This run uses the ASAP7 PDK with modified .lib files. The gates' delay, capacitance and power values were changed, so the results differ from those of the original ASAP7. The other PDK files (.lef, .gds, wire RC) are unchanged.

[config.mk]
export PLATFORM = asap7
export DESIGN_NAME = fifo_rd_unpack
export DESIGN_NICKNAME = d
export VERILOG_FILES = /design/src/rtl/fifo_pkg.sv /design/src/rtl/unpack_wbuf.sv /design/src/rtl/fifo_rd_unpack.sv
export SDC_FILE = /design/constraint.sdc
export NUM_CORES = 1
export LEC_CHECK = 0
export BUFFER_PORTS_ARGS = -buffer_cell BUFx2_ASAP7_75t_R
export CAP_MARGIN = 25
export CORE_MARGIN = 1
export CORE_UTILIZATION = 34
export CORNER = TC
export DETAILED_ROUTE_END_ITERATION = 7
export GPL_ROUTABILITY_DRIVEN = 0
export PLACE_DENSITY = 0.54
export REMOVE_ABC_BUFFERS = 1
export SLEW_MARGIN = 30
export SYNTH_ARGS = -nofsm -noshare
export SYNTH_HDL_FRONTEND = slang
export SYNTH_SLANG_ARGS = --single-unit
export TC_NLDM_LIB_FILES = /design/modified/asap7sc7p5t_AO_RVT_TT_nldm_211120.lib /design/modified/asap7sc7p5t_INVBUF_RVT_TT_nldm_220122.lib /design/modified/asap7sc7p5t_OA_RVT_TT_nldm_211120.lib /design/modified/asap7sc7p5t_SIMPLE_RVT_TT_nldm_211120.lib /design/modified/asap7sc7p5t_SEQ_RVT_TT_nldm_220123.lib
[constraint.sdc]
# times in ps, capacitances in fF
create_clock -name rd_clk -period 280 [get_ports rd_clk]
set_input_delay 0 -clock rd_clk [delete_from_list [all_inputs] [get_ports rd_clk]]
set_output_delay 0 -clock rd_clk [all_outputs]
set_load 2 [all_outputs]
[src/rtl/fifo_pkg.sv]
// Shared helpers for the FIFO read-side unpacker: width derivation and slice-order encoding.
package fifo_pkg;

    localparam bit ORDER_LSB_FIRST = 1'b1;
    localparam bit ORDER_MSB_FIRST = 1'b0;

    typedef logic [1:0] wbuf_count_t;

    function automatic int unsigned calc_ratio(input int unsigned data_width,
                                               input int unsigned out_width);
        return data_width / out_width;
    endfunction

    function automatic int unsigned calc_clog2(input int unsigned value);
        int unsigned bits;
        bits = 0;
        for (int unsigned v = value - 1; v > 0; v = v >> 1) begin
            bits = bits + 1;
        end
        return bits;
    endfunction

    // A one-bit index is kept even for degenerate ratios so the counter never collapses to zero width.
    function automatic int unsigned calc_idxw(input int unsigned ratio);
        return (ratio < 2) ? 1 : calc_clog2(ratio);
    endfunction

endpackage

[src/rtl/unpack_wbuf.sv]
// Two-entry word buffer between the FIFO read port and the beat serialiser.
module unpack_wbuf
    import fifo_pkg::*;
#(
    parameter int unsigned DATA_WIDTH = 32
) (
    input  logic                  clk,
    input  logic                  rst_n,
    input  logic                  wr_en,
    input  logic [DATA_WIDTH-1:0] wr_data,
    input  logic                  rd_en,
    output wbuf_count_t           count,
    output logic [DATA_WIDTH-1:0] head_data
);

    logic [DATA_WIDTH-1:0] entry [2];
    logic                  head_ptr;
    logic                  tail_ptr;

    always_ff @(posedge clk or negedge rst_n) begin
        if (!rst_n) begin
            entry[0] <= '0;
            entry[1] <= '0;
            head_ptr <= 1'b0;
            tail_ptr <= 1'b0;
            count    <= '0;
        end else begin
            if (wr_en) begin
                entry[tail_ptr] <= wr_data;
                tail_ptr        <= !tail_ptr;
            end
            if (rd_en) begin
                head_ptr <= !head_ptr;
            end
            // Simultaneous write and retire leaves the occupancy unchanged.
            case ({wr_en, rd_en})
                2'b10:   count <= count + 2'd1;
                2'b01:   count <= count - 2'd1;
                default: count <= count;
            endcase
        end
    end

    assign head_data = entry[head_ptr];

endmodule

[src/rtl/fifo_rd_unpack.sv]
// Pops words from the dual-clock FIFO read port and serialises each into narrower valid/ready beats.
module fifo_rd_unpack
    import fifo_pkg::*;
#(
    parameter int unsigned DATA_WIDTH = 32,
    parameter int unsigned OUT_WIDTH  = 8,
    parameter bit          LSB_FIRST  = 1'b1
) (
    input  logic                  rd_clk,
    input  logic                  rd_reset_n,
    output logic                  fifo_rd_req,
    input  logic                  fifo_rd_empty,
    input  logic [DATA_WIDTH-1:0] fifo_data_out,
    output logic [OUT_WIDTH-1:0]  out_data,
    output logic                  out_valid,
    input  logic                  out_ready,
    output logic                  out_last,
    output logic                  busy
);

    localparam int unsigned     RATIO    = calc_ratio(DATA_WIDTH, OUT_WIDTH);
    localparam int unsigned     IDXW     = calc_idxw(RATIO);
    localparam logic [IDXW-1:0] IDX_LAST = IDXW'(RATIO - 1);

    wbuf_count_t           count;
    logic [DATA_WIDTH-1:0] head_data;
    logic                  inflight;
    logic                  pop_ok;
    logic [IDXW-1:0]       idx;
    logic [IDXW-1:0]       sel;
    logic                  last_slice;
    logic                  xfer;
    logic                  retire;
    logic [OUT_WIDTH-1:0]  slices [RATIO];

    // Words already requested count against capacity, so the buffer can never overflow.
    assign pop_ok      = !fifo_rd_empty && ((count + {1'b0, inflight}) < 2'd2);
    assign fifo_rd_req = pop_ok && rd_reset_n;

    always_ff @(posedge rd_clk or negedge rd_reset_n) begin
        if (!rd_reset_n) begin
            inflight <= 1'b0;
        end else begin
            inflight <= fifo_rd_req;
        end
    end

    unpack_wbuf #(
        .DATA_WIDTH (DATA_WIDTH)
    ) u_wbuf (
        .clk       (rd_clk),
        .rst_n     (rd_reset_n),
        .wr_en     (inflight),
        .wr_data   (fifo_data_out),
        .rd_en     (retire),
        .count     (count),
        .head_data (head_data)
    );

    assign out_valid  = (count != '0);
    assign last_slice = (idx == IDX_LAST);
    assign out_last   = out_valid && last_slice;
    assign xfer       = out_valid && out_ready;
    assign retire     = xfer && last_slice;
    assign busy       = out_valid || inflight;

    always_ff @(posedge rd_clk or negedge rd_reset_n) begin
        if (!rd_reset_n) begin
            idx <= '0;
        end else if (xfer) begin
            idx <= last_slice ? '0 : idx + 1'b1;
        end
    end

    for (genvar g = 0; g < RATIO; g++) begin : g_slice
        assign slices[g] = head_data[g*OUT_WIDTH +: OUT_WIDTH];
    end

    assign sel      = (LSB_FIRST == ORDER_LSB_FIRST) ? idx : (IDX_LAST - idx);
    assign out_data = out_valid ? slices[sel] : '0;

    a_no_pop_when_empty : assert property (@(posedge rd_clk) disable iff (!rd_reset_n)
        !(fifo_rd_req && fifo_rd_empty));
    a_count_in_range : assert property (@(posedge rd_clk) disable iff (!rd_reset_n)
        count <= 2'd2);

endmodule
[asap7_excerpts/config.mk]
# Excerpt of asap7/config.mk
# A value set with ?= is a default, which the design's own settings replace.
export DONT_USE_CELLS          = *x1p*_ASAP7* *xp*_ASAP7*
export DONT_USE_CELLS          += SDF* ICG*
export IO_PLACER_H             ?= M4
export IO_PLACER_V             ?= M5
export PLACE_DENSITY ?= 0.60
export MIN_ROUTING_LAYER       ?= M2
export MIN_CLK_ROUTING_LAYER   ?= M4
export MAX_ROUTING_LAYER       ?= M7
[asap7_excerpts/tech.lef]
# Excerpt of asap7/lef/asap7_tech_1x_201209.lef
LAYER M2
  TYPE ROUTING ;
  DIRECTION HORIZONTAL ;
  WIDTH 0.018 ;
  PITCH 0.045 0.036 ;
END M2
LAYER M3
  TYPE ROUTING ;
  DIRECTION VERTICAL ;
  PITCH 0.036 ;
  WIDTH 0.018 ;
END M3
LAYER M4
  TYPE ROUTING ;
  DIRECTION HORIZONTAL ;
  PITCH 0.048 ;
  WIDTH 0.024 ;
END M4
LAYER M5
  TYPE ROUTING ;
  DIRECTION VERTICAL ;
  PITCH 0.048 ;
  WIDTH 0.024 ;
END M5
LAYER M6
  TYPE ROUTING ;
  DIRECTION HORIZONTAL ;
  PITCH 0.064 ;
  WIDTH 0.032 ;
END M6
LAYER M7
  TYPE ROUTING ;
  DIRECTION VERTICAL ;
  PITCH 0.064 ;
  WIDTH 0.032 ;
  TYPE ROUTING ;
  DIRECTION VERTICAL ;
END M7
# Excerpt of asap7/lef/asap7sc7p5t_28_R_1x_220121a.lef
SITE asap7sc7p5t
  CLASS CORE ;
  SIZE 0.054 BY 0.270 ;
END asap7sc7p5t
[asap7_excerpts/setRC.tcl]
# Excerpt of asap7/setRC.tcl
# kohm/um and fF/um, for estimates until the routed wires are extracted.
set_layer_rc -layer M2 -resistance 4.62311E-02 -capacitance 1.84542E-01
set_layer_rc -layer M3 -resistance 3.63251E-02 -capacitance 1.53955E-01
set_layer_rc -layer M4 -resistance 2.03083E-02 -capacitance 1.89434E-01
set_layer_rc -layer M5 -resistance 1.93005E-02 -capacitance 1.71593E-01
set_layer_rc -layer M6 -resistance 1.18619E-02 -capacitance 1.76146E-01
set_layer_rc -layer M7 -resistance 1.25311E-02 -capacitance 1.47030E-01
set_wire_rc -signal -resistance 3.23151E-02 -capacitance 1.73323E-01
set_wire_rc -clock -resistance 5.13971E-02 -capacitance 1.44549E-01
[asap7_excerpts/modified/cells.lib]
/* modified .lib: these are not the original PDK's values */
/* Excerpt of the modified library that the flow read. It holds, for a selection of cell families,
   the type with the most instances after synthesis of run 1. It also covers part of the worst setup
   path after synthesis of run 1. Some of that path's arcs have their delay table, with only the
   index points near the path's slews and loads. Of an arc's conditions, only those that set its
   delay on the path are kept. Further tables are examples, with their first few index points only.
   All files have the units and conditions of the first. Everything else is left out. */
/* /design/modified/asap7sc7p5t_AO_RVT_TT_nldm_211120.lib (modified) */
library (asap7sc7p5t_AO_RVT_TT_nldm_211120) {
  delay_model : table_lookup;
  capacitive_load_unit (1,ff);
  leakage_power_unit : "1pW";
  time_unit : "1ps";
  voltage_unit : "1V";
  nom_voltage : 0.7;
  lu_table_template (delay_template_7x7_x1) {
    variable_1 : input_net_transition;
    variable_2 : total_output_net_capacitance;
  }
  power_lut_template (power_template_7x7_x1) {
    variable_1 : input_transition_time;
    variable_2 : total_output_net_capacitance;
  }
  cell (AO21x1_ASAP7_75t_R) {
    area : 0.08748;
    leakage_power () {
      value : 180.786;
    }
    pin (Y) {
      direction : output;
      function : "(A1 * A2) + (B)";
      timing () {
        related_pin : "B";
        timing_sense : positive_unate;
        timing_type : combinational;
        when : "(!A1 * A2)";
        cell_rise (delay_template_7x7_x1) {
          index_1 ("10, 20");
          index_2 ("0.72, 1.44, 2.88");
          values ( \
            "17.0661, 20.4658, 26.9034", \
            "20.3313, 23.7414, 30.192" \
          );
        }
      }
      internal_power () {
        related_pin : "B";
        when : "(!A1 * !A2)";
        rise_power (power_template_7x7_x1) {
          index_1 ("5, 10, 20");
          index_2 ("0.72, 1.44");
          values ( \
            "0.0727718, 0.0756907", \
            "0.0697766, 0.0725306", \
            "0.0668419, 0.069163" \
          );
        }
      }
    }
    pin (A1) {
      direction : input;
      capacitance : 0.750634;
    }
    pin (A2) {
      direction : input;
      capacitance : 0.769527;
    }
    pin (B) {
      direction : input;
      capacitance : 0.770495;
    }
  }
}
/* /design/modified/asap7sc7p5t_INVBUF_RVT_TT_nldm_220122.lib (modified) */
library (asap7sc7p5t_INVBUF_RVT_TT_nldm_211120) {
  lu_table_template (delay_template_7x7_x1) {
    variable_1 : input_net_transition;
    variable_2 : total_output_net_capacitance;
  }
  cell (BUFx2_ASAP7_75t_R) {
    area : 0.0729;
    leakage_power () {
      value : 204.639;
    }
    pin (Y) {
      direction : output;
      function : "A";
    }
    pin (A) {
      direction : input;
      capacitance : 0.625106;
    }
  }
  cell (BUFx4f_ASAP7_75t_R) {
    area : 0.11664;
    pin (Y) {
      direction : output;
      function : "A";
      timing () {
        related_pin : "A";
        timing_sense : positive_unate;
        timing_type : combinational;
        cell_fall (delay_template_7x7_x1) {
          index_1 ("10, 20, 40, 80");
          index_2 ("2.88, 5.76, 11.52");
          values ( \
            "21.8861, 25.198, 31.0973", \
            "25.9233, 29.3131, 35.1978", \
            "32.9375, 36.48, 42.476", \
            "42.5526, 46.3408, 52.5187" \
          );
        }
      }
    }
    pin (A) {
      direction : input;
      capacitance : 1.1749;
    }
  }
  cell (INVx1_ASAP7_75t_R) {
    area : 0.04374;
    leakage_power () {
      value : 74.1803;
    }
    pin (Y) {
      direction : output;
      function : "!A";
      timing () {
        related_pin : "A";
        timing_sense : negative_unate;
        timing_type : combinational;
        cell_rise (delay_template_7x7_x1) {
          index_1 ("5, 10, 20");
          index_2 ("0.72, 1.44");
          values ( \
            "6.83808, 9.74284", \
            "8.61237, 11.4997", \
            "11.4773, 15.1159" \
          );
        }
      }
    }
    pin (A) {
      direction : input;
      capacitance : 0.663323;
    }
  }
}
/* /design/modified/asap7sc7p5t_OA_RVT_TT_nldm_211120.lib (modified) */
library (asap7sc7p5t_OA_RVT_TT_nldm_211120) {
  lu_table_template (delay_template_7x7_x1) {
    variable_1 : input_net_transition;
    variable_2 : total_output_net_capacitance;
  }
  cell (OA21x2_ASAP7_75t_R) {
    area : 0.10206;
    leakage_power () {
      value : 302.297;
    }
    pin (Y) {
      direction : output;
      function : "(A1 * B) + (A2 * B)";
      timing () {
        related_pin : "A1";
        timing_sense : positive_unate;
        timing_type : combinational;
        cell_rise (delay_template_7x7_x1) {
          index_1 ("5, 10, 20");
          index_2 ("1.44, 2.88");
          values ( \
            "17.8797, 21.0058", \
            "19.1689, 22.2929", \
            "21.9749, 25.0515" \
          );
        }
      }
    }
    pin (A1) {
      direction : input;
      capacitance : 0.515856;
    }
    pin (A2) {
      direction : input;
      capacitance : 0.543949;
    }
    pin (B) {
      direction : input;
      capacitance : 0.532568;
    }
  }
}
/* /design/modified/asap7sc7p5t_SIMPLE_RVT_TT_nldm_211120.lib (modified) */
library (asap7sc7p5t_SIMPLE_RVT_TT_nldm_211120) {
  lu_table_template (delay_template_7x7_x1) {
    variable_1 : input_net_transition;
    variable_2 : total_output_net_capacitance;
  }
  power_lut_template (power_template_7x7_x1) {
    variable_1 : input_transition_time;
    variable_2 : total_output_net_capacitance;
  }
  cell (AND2x4_ASAP7_75t_R) {
    area : 0.1458;
    pin (Y) {
      direction : output;
      function : "(A * B)";
      timing () {
        related_pin : "B";
        timing_sense : positive_unate;
        timing_type : combinational;
        cell_fall (delay_template_7x7_x1) {
          index_1 ("20, 40");
          index_2 ("5.76, 11.52");
          values ( \
            "26.9105, 32.0774", \
            "33.3632, 38.7406" \
          );
        }
      }
    }
    pin (A) {
      direction : input;
      capacitance : 1.23761;
    }
    pin (B) {
      direction : input;
      capacitance : 1.19356;
    }
  }
  cell (AND3x1_ASAP7_75t_R) {
    area : 0.08748;
    leakage_power () {
      value : 198.497;
    }
    pin (Y) {
      direction : output;
      function : "(A * B * C)";
    }
    pin (A) {
      direction : input;
      capacitance : 0.713604;
    }
    pin (B) {
      direction : input;
      capacitance : 0.669148;
    }
    pin (C) {
      direction : input;
      capacitance : 0.668271;
    }
  }
  cell (NAND2x1_ASAP7_75t_R) {
    area : 0.08748;
    leakage_power () {
      value : 124.993;
    }
    pin (Y) {
      direction : output;
      function : "(!A) + (!B)";
      timing () {
        related_pin : "A";
        timing_sense : negative_unate;
        timing_type : combinational;
        cell_rise (delay_template_7x7_x1) {
          index_1 ("5, 10, 20");
          index_2 ("0.72, 1.44, 2.88");
          values ( \
            "9.02808, 11.6069, 16.6368", \
            "10.5205, 13.184, 18.1971", \
            "13.7031, 16.3164, 21.3916" \
          );
        }
      }
    }
    pin (A) {
      direction : input;
      capacitance : 1.04959;
    }
    pin (B) {
      direction : input;
      capacitance : 1.04975;
    }
  }
  cell (NOR2x1_ASAP7_75t_R) {
    area : 0.08748;
    leakage_power () {
      value : 107.502;
    }
    pin (Y) {
      direction : output;
      function : "(!A * !B)";
      timing () {
        related_pin : "B";
        timing_sense : negative_unate;
        timing_type : combinational;
        cell_rise (delay_template_7x7_x1) {
          index_1 ("20, 40");
          index_2 ("0.72, 1.44, 2.88");
          values ( \
            "11.9096, 15.3504, 20.9743", \
            "15.2053, 19.8015, 27.0248" \
          );
        }
      }
      internal_power () {
        related_pin : "B";
        rise_power (power_template_7x7_x1) {
          index_1 ("5, 10");
          index_2 ("0.72, 1.44");
          values ( \
            "0.136849, 0.139531", \
            "0.13251, 0.136637" \
          );
        }
      }
    }
    pin (A) {
      direction : input;
      capacitance : 1.39189;
    }
    pin (B) {
      direction : input;
      capacitance : 1.41388;
    }
  }
  cell (OR4x1_ASAP7_75t_R) {
    area : 0.10206;
    leakage_power () {
      value : 120.805;
    }
    pin (Y) {
      direction : output;
      function : "(A) + (B) + (C) + (D)";
      timing () {
        related_pin : "A";
        timing_sense : positive_unate;
        timing_type : combinational;
        cell_rise (delay_template_7x7_x1) {
          index_1 ("5, 10");
          index_2 ("0.72, 1.44, 2.88");
          values ( \
            "17.9503, 22.0277, 29.7723", \
            "20.2046, 24.2627, 32.0144" \
          );
        }
      }
    }
    pin (A) {
      direction : input;
      capacitance : 0.769066;
    }
    pin (B) {
      direction : input;
      capacitance : 0.711893;
    }
    pin (C) {
      direction : input;
      capacitance : 0.706632;
    }
    pin (D) {
      direction : input;
      capacitance : 0.731729;
    }
  }
  cell (TIEHIx1_ASAP7_75t_R) {
    area : 0.04374;
    leakage_power () {
      value : 1.56953;
    }
    pin (H) {
      direction : output;
      function : "1";
    }
  }
  cell (XNOR2x2_ASAP7_75t_R) {
    area : 0.16038;
    leakage_power () {
      value : 255.46;
    }
    pin (Y) {
      direction : output;
      function : "(A * B) + (!A * !B)";
      timing () {
        related_pin : "A";
        timing_sense : positive_unate;
        timing_type : combinational;
        when : "B";
        cell_rise (delay_template_7x7_x1) {
          index_1 ("5, 10, 20");
          index_2 ("1.44, 2.88");
          values ( \
            "19.8862, 23.2423", \
            "20.9348, 24.2904", \
            "22.9763, 26.3209" \
          );
        }
      }
    }
    pin (A) {
      direction : input;
      capacitance : 1.10883;
    }
    pin (B) {
      direction : input;
      capacitance : 1.072;
    }
  }
}
/* /design/modified/asap7sc7p5t_SEQ_RVT_TT_nldm_220123.lib (modified) */
library (asap7sc7p5t_SEQ_RVT_TT_nldm_220123) {
  lu_table_template (delay_template_7x7) {
    variable_1 : input_net_transition;
    variable_2 : total_output_net_capacitance;
  }
  power_lut_template (passive_power_template_7x1) {
    variable_1 : input_transition_time;
  }
  cell (DFFASRHQNx1_ASAP7_75t_R) {
    area : 0.37908;
    leakage_power () {
      value : 652.134;
    }
    pin (QN) {
      direction : output;
      function : "IQN";
      timing () {
        related_pin : "CLK";
        timing_sense : non_unate;
        timing_type : rising_edge;
        cell_fall (delay_template_7x7) {
          index_1 ("5, 10, 20");
          index_2 ("2.88, 5.76");
          values ( \
            "90.7417, 108.871", \
            "93.0763, 111.206", \
            "97.6134, 115.746" \
          );
        }
      }
    }
    pin (CLK) {
      direction : input;
      capacitance : 0.453641;
      internal_power () {
        when : "(!D * !RESETN * !SETN * !QN)";
        rise_power (passive_power_template_7x1) {
          index_1 ("5, 10, 20");
          values ( \
            "0.237642, 0.235056, 0.230713" \
          );
        }
      }
    }
    pin (D) {
      direction : input;
      capacitance : 0.550445;
    }
    pin (RESETN) {
      direction : input;
      capacitance : 0.724994;
    }
    pin (SETN) {
      direction : input;
      capacitance : 1.05786;
    }
    ff (IQN,IQNN) {
      clear : "!SETN";
      clocked_on : "CLK";
      next_state : "!D";
      preset : "!RESETN";
    }
  }
}
# results with the modified .lib
== Word level (Yosys, flattened, before mapping) ==
Index checks and enable logic that the tools add are counted.

* Latch bits: 0
* Flip-flop bits (word level): 71
* Input port bits: 36
* Bits in writable memories: 0
* Word-level logic and storage cells: 46
* Output and inout port bits: 12
* Memory bits (read-only): 0
* Memories kept: 0

* $lt $le $gt $ge: 5
* Shift operators: 0
* Div/mod/pow operators: 0
* Equality and inequality tests: 3
* Reduce and logical (&&, ||, !) cells: 12
* Bitwise logic cells: 3
* Mux-type cells: 12
* $add $sub $neg: 4
* Multipliers: 0

{| class="wikitable"
|+ Operators by type and width
! operator !! number
|-
| $mux W32 || 4
|-
| $bwmux W64 || 1
|-
| $demux W32 S1 || 1
|-
| $mux W8 || 3
|-
| $bmux W8 S2 || 1
|-
| $logic_and A1 B1 Y1 || 6
|-
| $add A2 B1 Y2 const B || 2
|-
| $eq A2 B2 Y1 const B || 2
|-
| $ge A2 B2 Y1 const B || 2
|-
| $not A1 Y2 || 2
|-
| $pmux W2 S2 || 1
|-
| $reduce_bool A2 Y1 || 2
|-
| $ge A3 B3 Y1 const B || 1
|-
| $logic_not A1 Y1 || 3
|-
| $not A2 Y3 || 1
|-
| $add A2 B1 Y2 || 1
|-
| $eq A2 B1 Y1 const B || 1
|-
| $lt A2 B1 Y1 const B || 1
|-
| $lt A2 B2 Y1 const B || 1
|-
| $mux W2 || 1
|-
| $sub A2 B1 Y2 const B || 1
|-
| $logic_or A1 B1 Y1 || 1
|}

== Longest topological paths before layout ==
Gate-level depths: netlist of run 1.

* Word-level depth: 8
* Depth in mapped cells: 6
* Gate-level depth less buffers: 4

== By module ==
From an unflattened synthesis of run 1, not the netlist that was laid out.

* Cells, all modules: 402
* Area total of the unflattened synthesis: 57.314 um^2

{| class="wikitable"
|+ By module, submodules not included
! module !! sequential area each (um^2) !! cells each !! times used !! area an instance (um^2)
|-
| unpack_wbuf || 25.777 || 335 || 1 || 49.805
|-
| fifo_rd_unpack || 1.137 || 67 || 1 || 7.509
|}

== Worst setup path after synthesis of run 1 ==
Ideal clock, no wire load.

* Path type: register to register
* Start point: register u_wbuf.tail_ptr
* End point: register u_wbuf.entry[54] (netlist name)
* Data arrival time: 233.7 ps
* Setup slack: 19.3 ps
* Cell stages (with the launch flop): 6
* Cell sequence: DFFASRHQNx1 > BUFx4f > AND2x4 > BUFx4f > NOR2x1 > AO21x1

* Word-level cells in the longest chain between the ends: 6

{| class="wikitable"
|+ Ends and longest elaborated chain
! element !! line !! text
|-
| start, declared || unpack_wbuf.sv:18 || <nowiki>logic tail_ptr;</nowiki>
|-
| start signal, assigned || unpack_wbuf.sv:30 || <nowiki>tail_ptr <= !tail_ptr;</nowiki>
|-
| $not A1 Y2 (implied by the code) * || unpack_wbuf.sv:29 || <nowiki>entry[tail_ptr] <= wr_data;</nowiki>
|-
| $ge A2 B2 Y1 (implied by the code) or $lt A2 B1 Y1 (tied branches) || unpack_wbuf.sv:29 ||
|-
| $logic_and A1 B1 Y1 (implied by the code) || unpack_wbuf.sv:29 ||
|-
| $mux W32 (implied by the code) || unpack_wbuf.sv:29 ||
|-
| $demux W32 S1 * || unpack_wbuf.sv:29 ||
|-
| $bwmux W64 * || unpack_wbuf.sv:29 ||
|-
| end signal, assigned by index || unpack_wbuf.sv:29 ||
|-
| end, declared || unpack_wbuf.sv:16 || <nowiki>logic [DATA_WIDTH-1:0] entry [2];</nowiki>
|}

Every way passes the cells marked *; elsewhere a longest branch is shown, timed or not.
A chain may end at the register's enable or synchronous reset.

== Worst setup path after layout of run 1 ==
* Start point: register u_wbuf.head_ptr
* End point: output out_data[5]

* Word-level cells in the longest chain between the ends: 8

{| class="wikitable"
|+ Ends and longest elaborated chain
! element !! line !! text
|-
| start, declared || unpack_wbuf.sv:17 || <nowiki>logic head_ptr;</nowiki>
|-
| start signal, assigned || unpack_wbuf.sv:33 || <nowiki>head_ptr <= !head_ptr;</nowiki>
|-
| $not A1 Y2 (implied by the code) || unpack_wbuf.sv:44 || <nowiki>assign head_data = entry[head_ptr];</nowiki>
|-
| $mux W32 (implied by the code) (3 in a row) || unpack_wbuf.sv:44 ||
|-
| $bmux W8 S2 || fifo_rd_unpack.sv:80 || <nowiki>assign out_data = out_valid ? slices[sel] : '0;</nowiki>
|-
| $mux W8 (implied by the code) (2 in a row) || fifo_rd_unpack.sv:80 ||
|-
| $mux W8 || fifo_rd_unpack.sv:80 ||
|-
| end, declared || fifo_rd_unpack.sv:14 || <nowiki>output logic [OUT_WIDTH-1:0] out_data,</nowiki>
|}

No other way between the ends. The select of a mux whose other input is x is not followed.

== Cells and area after synthesis of run 1, for the excerpt's cell types ==
{| class="wikitable"
|+ Cells by type
! library cell !! number !! total area (um^2)
|-
| DFFASRHQNx1 || 71 || 26.915
|-
| AO21x1 || 64 || 5.599
|-
| NOR2x1 || 59 || 5.161
|-
| NAND2x1 || 42 || 3.674
|-
| AND3x1 || 21 || 1.837
|-
| INVx1 || 19 || 0.831
|-
| OA21x2 || 17 || 1.735
|-
| BUFx2 || 9 || 0.656
|-
| XNOR2x2 || 5 || 0.802
|-
| AND2x4 || 2 || 0.292
|-
| BUFx4f || 2 || 0.233
|-
| OR4x1 || 1 || 0.102
|-
| TIEHIx1 || 1 || 0.044
|-
| other types (14) || 50 || 6.138
|-
| total || 363 || 54.019
|}

== Cell delays on the worst setup path before layout of run 1 ==
Ideal clock, no wire load.

* Path type: register to register
* Clock arrival at the launching flip-flop: 0.0 ps

{| class="wikitable"
|+ Arc by arc
! library cell !! pins !! edge in and out !! slew at the input (ps) !! fanout !! load (fF) !! arc delay (ps)
|-
| DFFASRHQNx1 || CLK to QN || rise to fall || 0.0 || 2 || 4.01 || 95.6
|-
| BUFx4f || A to Y || fall to fall || 61.2 || 10 || 7.45 || 43.5
|-
| AND2x4 || B to Y || fall to fall || 21.2 || 7 || 9.64 || 30.8
|-
| BUFx4f || A to Y || fall to fall || 21.0 || 10 || 8.97 || 33.0
|-
| NOR2x1 || B to Y || fall to rise || 22.3 || 1 || 0.76 || 12.5
|-
| AO21x1 || B to Y || rise to rise || 16.4 || 1 || 0.55 || 18.4
|}

* Data arrival time: 233.7 ps
* Data required time: 253.0 ps
* Setup slack: 19.3 ps

# results with the modified .lib
==> results of run 1 <==
-- cell families after synthesis --
kind of cell    share of synthesized area [%]
other cells                            0.0810
simple gates                             21.2
flops                                    49.8
compound gates                           19.6
buf+inv                                  7.45
xor+xnor                                 1.78
-- worst max path at each step --
stage | from | endpoint | slack [ps] | depth (start not counted)
after CTS | u_wbuf.head_ptr | out_data[5] | -70 | 7
final | u_wbuf.head_ptr | out_data[5] | -66 | 6
after floorplan | idx[0] | out_data[0] | -207 | 4
after detailed placement | idx[0] | out_data[3] | -6 | 5
after global routing | u_wbuf.head_ptr | out_data[0] | -81 | 6
after global placement | idx[0] | out_data[1] | -0.3 | 5
-- cells in the final DEF (no fill, tap or decap), types with 8 or more instances in the layout --
| cell type | instances |
|---|---|
| DFFASRHQNx1 | 71 |
| BUFx3 | 26 |
| BUFx2 | 158 |
| NOR2x1 | 56 |
| NAND2x1 | 40 |
| BUFx6f | 28 |
| INVx1 | 18 |
| BUFx4 | 9 |
| TIEHIx1 | 71 |
| AO21x2 | 8 |
| AO32x1 | 8 |
| AND3x1 | 20 |
| AO33x2 | 8 |
| AO21x1 | 64 |
| OA21x2 | 17 |
-- report_power, final --
| group | switching (mW) | internal (mW) | total (mW) |
|---|---|---|---|
| logic | 0.519 | 0.425 | 0.945 |
| registers | 0.133 | 0.440 | 0.573 |
| clock network | 0.109 | 0.0689 | 0.178 |
| total | 0.761 | 0.934 | 1.70 |
-- metal layers --
metal / vias up / share of wire, % / GRT usage [%]
M1: 1682 / - / -
M2: 2407 / 40 / 16.4
M3: 188 / 50 / 15.3
M4: 39 / 6.5 / 1.48
M5: 0 / 3.5 / 2.98
M6: 0 / 0 / 0
M7: - / 0 / 0
-- area by class of cell --
| class | instances | share of cell area [%] |
|---|---|---|
| well taps | 92 | 3.45 |
| inverters | 21 | 1.39 |
| repair buffers | 216 | 24.2 |
| clock inverters | 1 | 0.113 |
| flip-flops and latches | 71 | 34.7 |
| multi-input cells | 243 | 30.1 |
| clock buffers | 14 | 2.06 |
| tie cells | 71 | 4.00 |
-- metrics by stage --
stage / worst slack [ps] / TNS [ps] / hold slack (ps) / std cells / util (%)
4_1_cts: -70.4 / -590 / 0.00640 / 713 / 48.8
3_5_place_dp: -5.88 / -43.7 / 24.6 / 570 / 40.4
6_report: -66.3 / -543 / 3.87 / 729 / 49.9
2_1_floorplan: -207 / -10182 / -28.6 / 406 / -
5_1_grt: -81.0 / -668 / 0.0167 / 729 / 49.9
3_3_place_gp: -0.252 / -0.667 / 23.8 / 570 / 40.4
-- flip-flops by register name (all words and copies together), names as in the netlist --
register         flops
inflight             1
u_wbuf.tail_ptr      1
u_wbuf.entry        64
u_wbuf.head_ptr      1
u_wbuf.count         2
idx                  2
-- worst reg2reg max path, stage delays in order, from the launching register on --
cell         delay, ps
DFFASRHQNx1         95
BUFx6f              39
INVx6               20
NAND2x1             17
BUFx6f              35
NAND2x1             29
OA21x2              21
-- timing repair --
action                                  4_1_cts  5_1_grt
endpoints found under the setup margin       10       22
endpoints found under the hold margin       141        6
hold buffers                                118        5
cloned                                        1        1
pin swaps                                    13        2
setup buffers                                 9       11
==> flow_metrics.tcl, run 1 <==
set metrics [dict create \
    diodes 0 \
    avgSynthCellArea_um2 0.149 \
    r2r-end "u_wbuf.entry[40]" \
    finalNetCount 669 \
    worstSetupPathType "reg -> out" \
    die_y_um 14.6 \
    drv_slew 0 \
    numCtsBuffers 9 \
    ios 48 \
    fillCellCount 823 \
    placed_area_um2 62.9 \
    cp_slowest_cell "DFFASRHQNx1" \
    wl_mm 1.29 \
    synth_top_cell_by_area "DFFASRHQNx1" \
    leakagePower_nw 93.0 \
    worstPathRequired_ps 280 \
    endpoint_kind "output port" \
    status "finished with violations" \
    slew_headroom_pct 59.2 \
    p_total_mw 1.70 \
    setup_ws_ps -66.3 \
    syn_inst 363 \
    wirelength_m2_um 511 \
    hold_depth 5 \
    ys_seq_elements 71 \
    synth_most_common_cell "DFFASRHQNx1" \
    powerDensity_mw_per_mm2 21800 \
    path_delay_family "flip-flops" \
    avgViaCountPerCell 5.92 \
    drc 0 \
    finalHoldViolCount 0 \
    synth_seq_area_share_pct 49.8 \
    min_period_over_period_pct 124 \
    netlist_area_um2 54.0 \
    min_path_type "in -> reg" \
    insertion_delay_ps 75 \
    setup_viol 10 \
    drive_gt1_share_pct 44.7 \
    drt_first_iter_violations 101 \
    ys_async_sr_fraction_pct 100 \
    wl_per_cell_um 1.77 \
    synthTopCellsByArea "DFFASRHQNx1 50%, AO21x1 10%, NOR2x1 9.6%" \
    grt_setup_unrepaired "yes" \
    ant_nets 0 \
    ys_warn_count 1 \
    clk_path_buf_depth 2 \
    worstPathCellList "BUFx5 > NOR2x1 > AO21x1 > AO32x1 > OA21x2 > BUFx6f" \
    hold_end "u_wbuf.entry[7]" \
    synth_top_area_share_pct 49.8 \
    start_util_pct 34.7 \
    grt.overflow.total 0 \
    crit_arrival_ps 346 \
    die_w_um 14.6 \
    max_stage_delay_ps 93 \
    r2r-start "inflight" \
    violations "setup timing" \
    cts_tree "built" \
    syn2layout_area_growth_pct 43.8 \
    dr.pass1.iters 3 \
    regToRegSetupSlack_ps 3 \
    worst_pin_slew_ps 131 \
    synth_ff_type "DFFASRHQNx1" \
    wl_m4_um 84 \
    clockRootBuffer "BUFx4" \
    multi_input_area_um2 23.4 \
    synth.distinct_cells 27 \
    start_kind "flip-flop" \
    fmax_mhz 2890 \
    dr_wl_m3_um 647 \
    cap_violations 0 \
    via_count 4316 \
    hold_start "fifo_data_out[7]" \
    r2r_cells 6 \
    final_area_um2 77.7 \
    critPathBufInv 2 \
    io_buffers 47 \
    path_clk_slew_ps 26 \
    coreArea_um2 156 \
    cp_max_fo 13 \
    synth_commonest_cells "71 x DFFASRHQNx1, 64 x AO21x1, 59 x NOR2x1" \
    hpwlAfterDp_um 811 \
    grt_max_degree 72 \
    die-area_um2 213 \
    grt_pass1_vias 4113 \
    htree_levels 3 \
    skew_ps 5.07 \
    rows 46 \
    seqCellArea_um2 26.9 \
    cts.sinks 71 \
    grt_pass1_wl_mm 1.98 \
    finalCriticalPeriod_ps 346 \
    irDropWorstVdd_mv 5.50 \
    grt_use_total_pct 7.42 \
]
Note: power is estimated with default switching activity, not from simulation.
==> inputs of run 2 (changes only) <==
Settings changed: PLACE_DENSITY 0.54 to 0.6.
# results with the modified .lib
==> run 2 against run 1 <==
  * The flow still finishes with violations (setup timing)
  * Sequential share of layout area increased by 0.28 points
  * Routed wire length fell by 0.93%
  * Register-to-register slack got worse by 24 ps
  * Sequential power hardly changed
  * Combinational power shrank 2.3%
  * Sequential cell count unchanged
  * Final cell count shrank 1.4%
  * First-iteration DRC count shrank 34%
  * Die area unchanged
  * Largest cell class unchanged
==> flow_metrics.tcl, run 2 (synthesized netlist as in run 1, its figures left out) <==
set metrics [dict create \
    status "finished with violations" \
    violations "setup timing" \
    die_y_um 14.6 \
    irDropWorstVdd_mv 4.56 \
    ios 48 \
    numCtsBuffers 9 \
    coreArea_um2 156 \
    max_stage_delay_ps 89 \
    top_regs "u_wbuf.entry (64), idx (2), u_wbuf.count (2)" \
    grt_pass1_vias 4119 \
    setup_tns_ps -612 \
    slew_headroom_pct 65.3 \
    path_delay_family "buffers and inverters" \
    clk_path_buf_depth 2 \
    grt_pass1_wl_mm 1.97 \
    powerDensity_mw_per_mm2 21700 \
    drc 0 \
    die_w_um 14.6 \
    hold_end "u_wbuf.entry[50]" \
    largest_register_ffs 64 \
    cts.sinks 71 \
    worstPathCellList "BUFx3 > INVx3 > BUFx4f > NAND2x1 > AO33x2 > OA21x2 > BUFx6f" \
    grt_setup_unrepaired "yes" \
    hpwlAfterDp_um 798 \
    leakagePower_nw 93.0 \
    grt_use_total_pct 7.30 \
    setup_ws_ps -68.2 \
    wl_per_cell_um 1.77 \
    cts_tree "built" \
    min_period_over_period_pct 124 \
    whs_ps 4.26 \
    hold_start "fifo_data_out[18]" \
    htree_levels 3 \
    avgViaCountPerCell 6.01 \
    start_kind "flip-flop" \
    final_common_cell "BUFx2" \
    cp_max_fo 4 \
    insertion_delay_ps 72 \
    syn2layout_area_growth_pct 42.6 \
    min_path_type "in -> reg" \
    fmax_mhz 2870 \
    die-area_um2 213 \
    worstSetupPathType "reg -> out" \
    dr.pass1.iters 4 \
    drive_gt1_share_pct 43.7 \
    skew_ps 4.52 \
    r2r_cells 8 \
    clockRootBuffer "BUFx4" \
    most-common-layout-cells "157 x BUFx2, 71 x DFFASRHQNx1, 71 x TIEHIx1" \
    r2r-start "idx[0]" \
    finalNetCount 659 \
    drt_first_iter_violations 67 \
    cp_slowest_cell "DFFASRHQNx1" \
    start_util_pct 34.7 \
    grt_max_degree 72 \
    diodes 0 \
    hold_depth 5 \
    ant_nets 0 \
    regToRegSetupSlack_ps -21 \
    grt.overflow.total 0 \
    finalCriticalPeriod_ps 348 \
    setup_viol 13 \
    finalHoldViolCount 0 \
    endpoint_kind "output port" \
    via_count 4323 \
    drv_slew 0 \
    rows 46 \
    worst_pin_slew_ps 111 \
    critPathBufInv 4 \
    cap_violations 0 \
    io_buffers 47 \
    path_clk_slew_ps 25 \
    worstPathRequired_ps 280 \
    r2r-end "u_wbuf.count[1]" \
    p_total_mw 1.67 \
    top_register "u_wbuf.entry" \
    crit_arrival_ps 348 \
    wl_mm 1.28 \
]
## run 2: changes by cell type in the layout (fill, tap and decap cells not counted), moves of 2 or more
cell,change
BUFx3,-7
BUFx4f,+2
BUFx6f,-6
BUFx8,+2
## run 2: worst min-delay path: cells and delay by family
family                 cells  cell delay [ps]
buffers and inverters      4               78
AOI/OAI and AO/OA          1               23
## run 2: final cells by class
| class | count | area, um2 |
|---|---|---|
| tap | 92 | 2.68 |
| tie | 71 | 3.11 |
| timing repair buffer | 206 | 18.1 |
| sequential | 71 | 26.9 |
| clock buffer | 15 | 1.66 |
| multi-input combinational | 243 | 23.5 |
| fill | 832 | 78.5 |
| inverter | 21 | 1.08 |
## run 2: where the power goes
| part | internal (mW) | leakage, nW | switching, mW |
|---|---|---|---|
| clock | 0.0694 | 2.99 | 0.0998 |
| combinational | 0.410 | 62.5 | 0.513 |
| sequential | 0.440 | 27.5 | 0.136 |
| total | 0.920 | 93.0 | 0.749 |
## run 2: metal layers
metal  global-route usage [%]  vias up  wire length [um]
M3                       14.6      242               640
M5                       2.08        0                37
M1                          -     1662                 -
M6                          0        0                 0
M4                       1.78       41               116
M2                       17.2     2378               482
M7                          0        -                 0
## run 2: worst max path at each step
stage	start	to	slack, ps	depth (start not counted)
finish	idx[0]	out_data[3]	-68	7
global placement	idx[0]	out_data[1]	4	6
floorplan	idx[0]	out_data[0]	-207	4
CTS	u_wbuf.head_ptr	out_data[4]	-69	6
detailed placement	idx[0]	out_data[1]	0.4	6
global route	idx[0]	out_data[3]	-79	7
## run 2: per-stage QoR
stage               std cells  setup WS [ps]  utilization, %  instance area (um2)
global placement          569           3.95            40.4                 62.9
CTS                       705          -69.2            47.8                 74.4
detailed placement        569          0.435            40.4                 62.9
finish                    719          -68.2            49.5                 77.1
floorplan                 406           -207               -                 54.0
global route              719          -79.5            49.5                 77.1
## run 2: what timing repair did
| action | 4_1_cts | 5_1_grt |
|---|---|---|
| hold buffers | 114 | 4 |
| setup buffers | 5 | 8 |
| pin swaps | 6 | 6 |
| cloned | 2 | 2 |
| setup endpoints to repair | 10 | 43 |
| hold endpoints to repair | 141 | 4 |
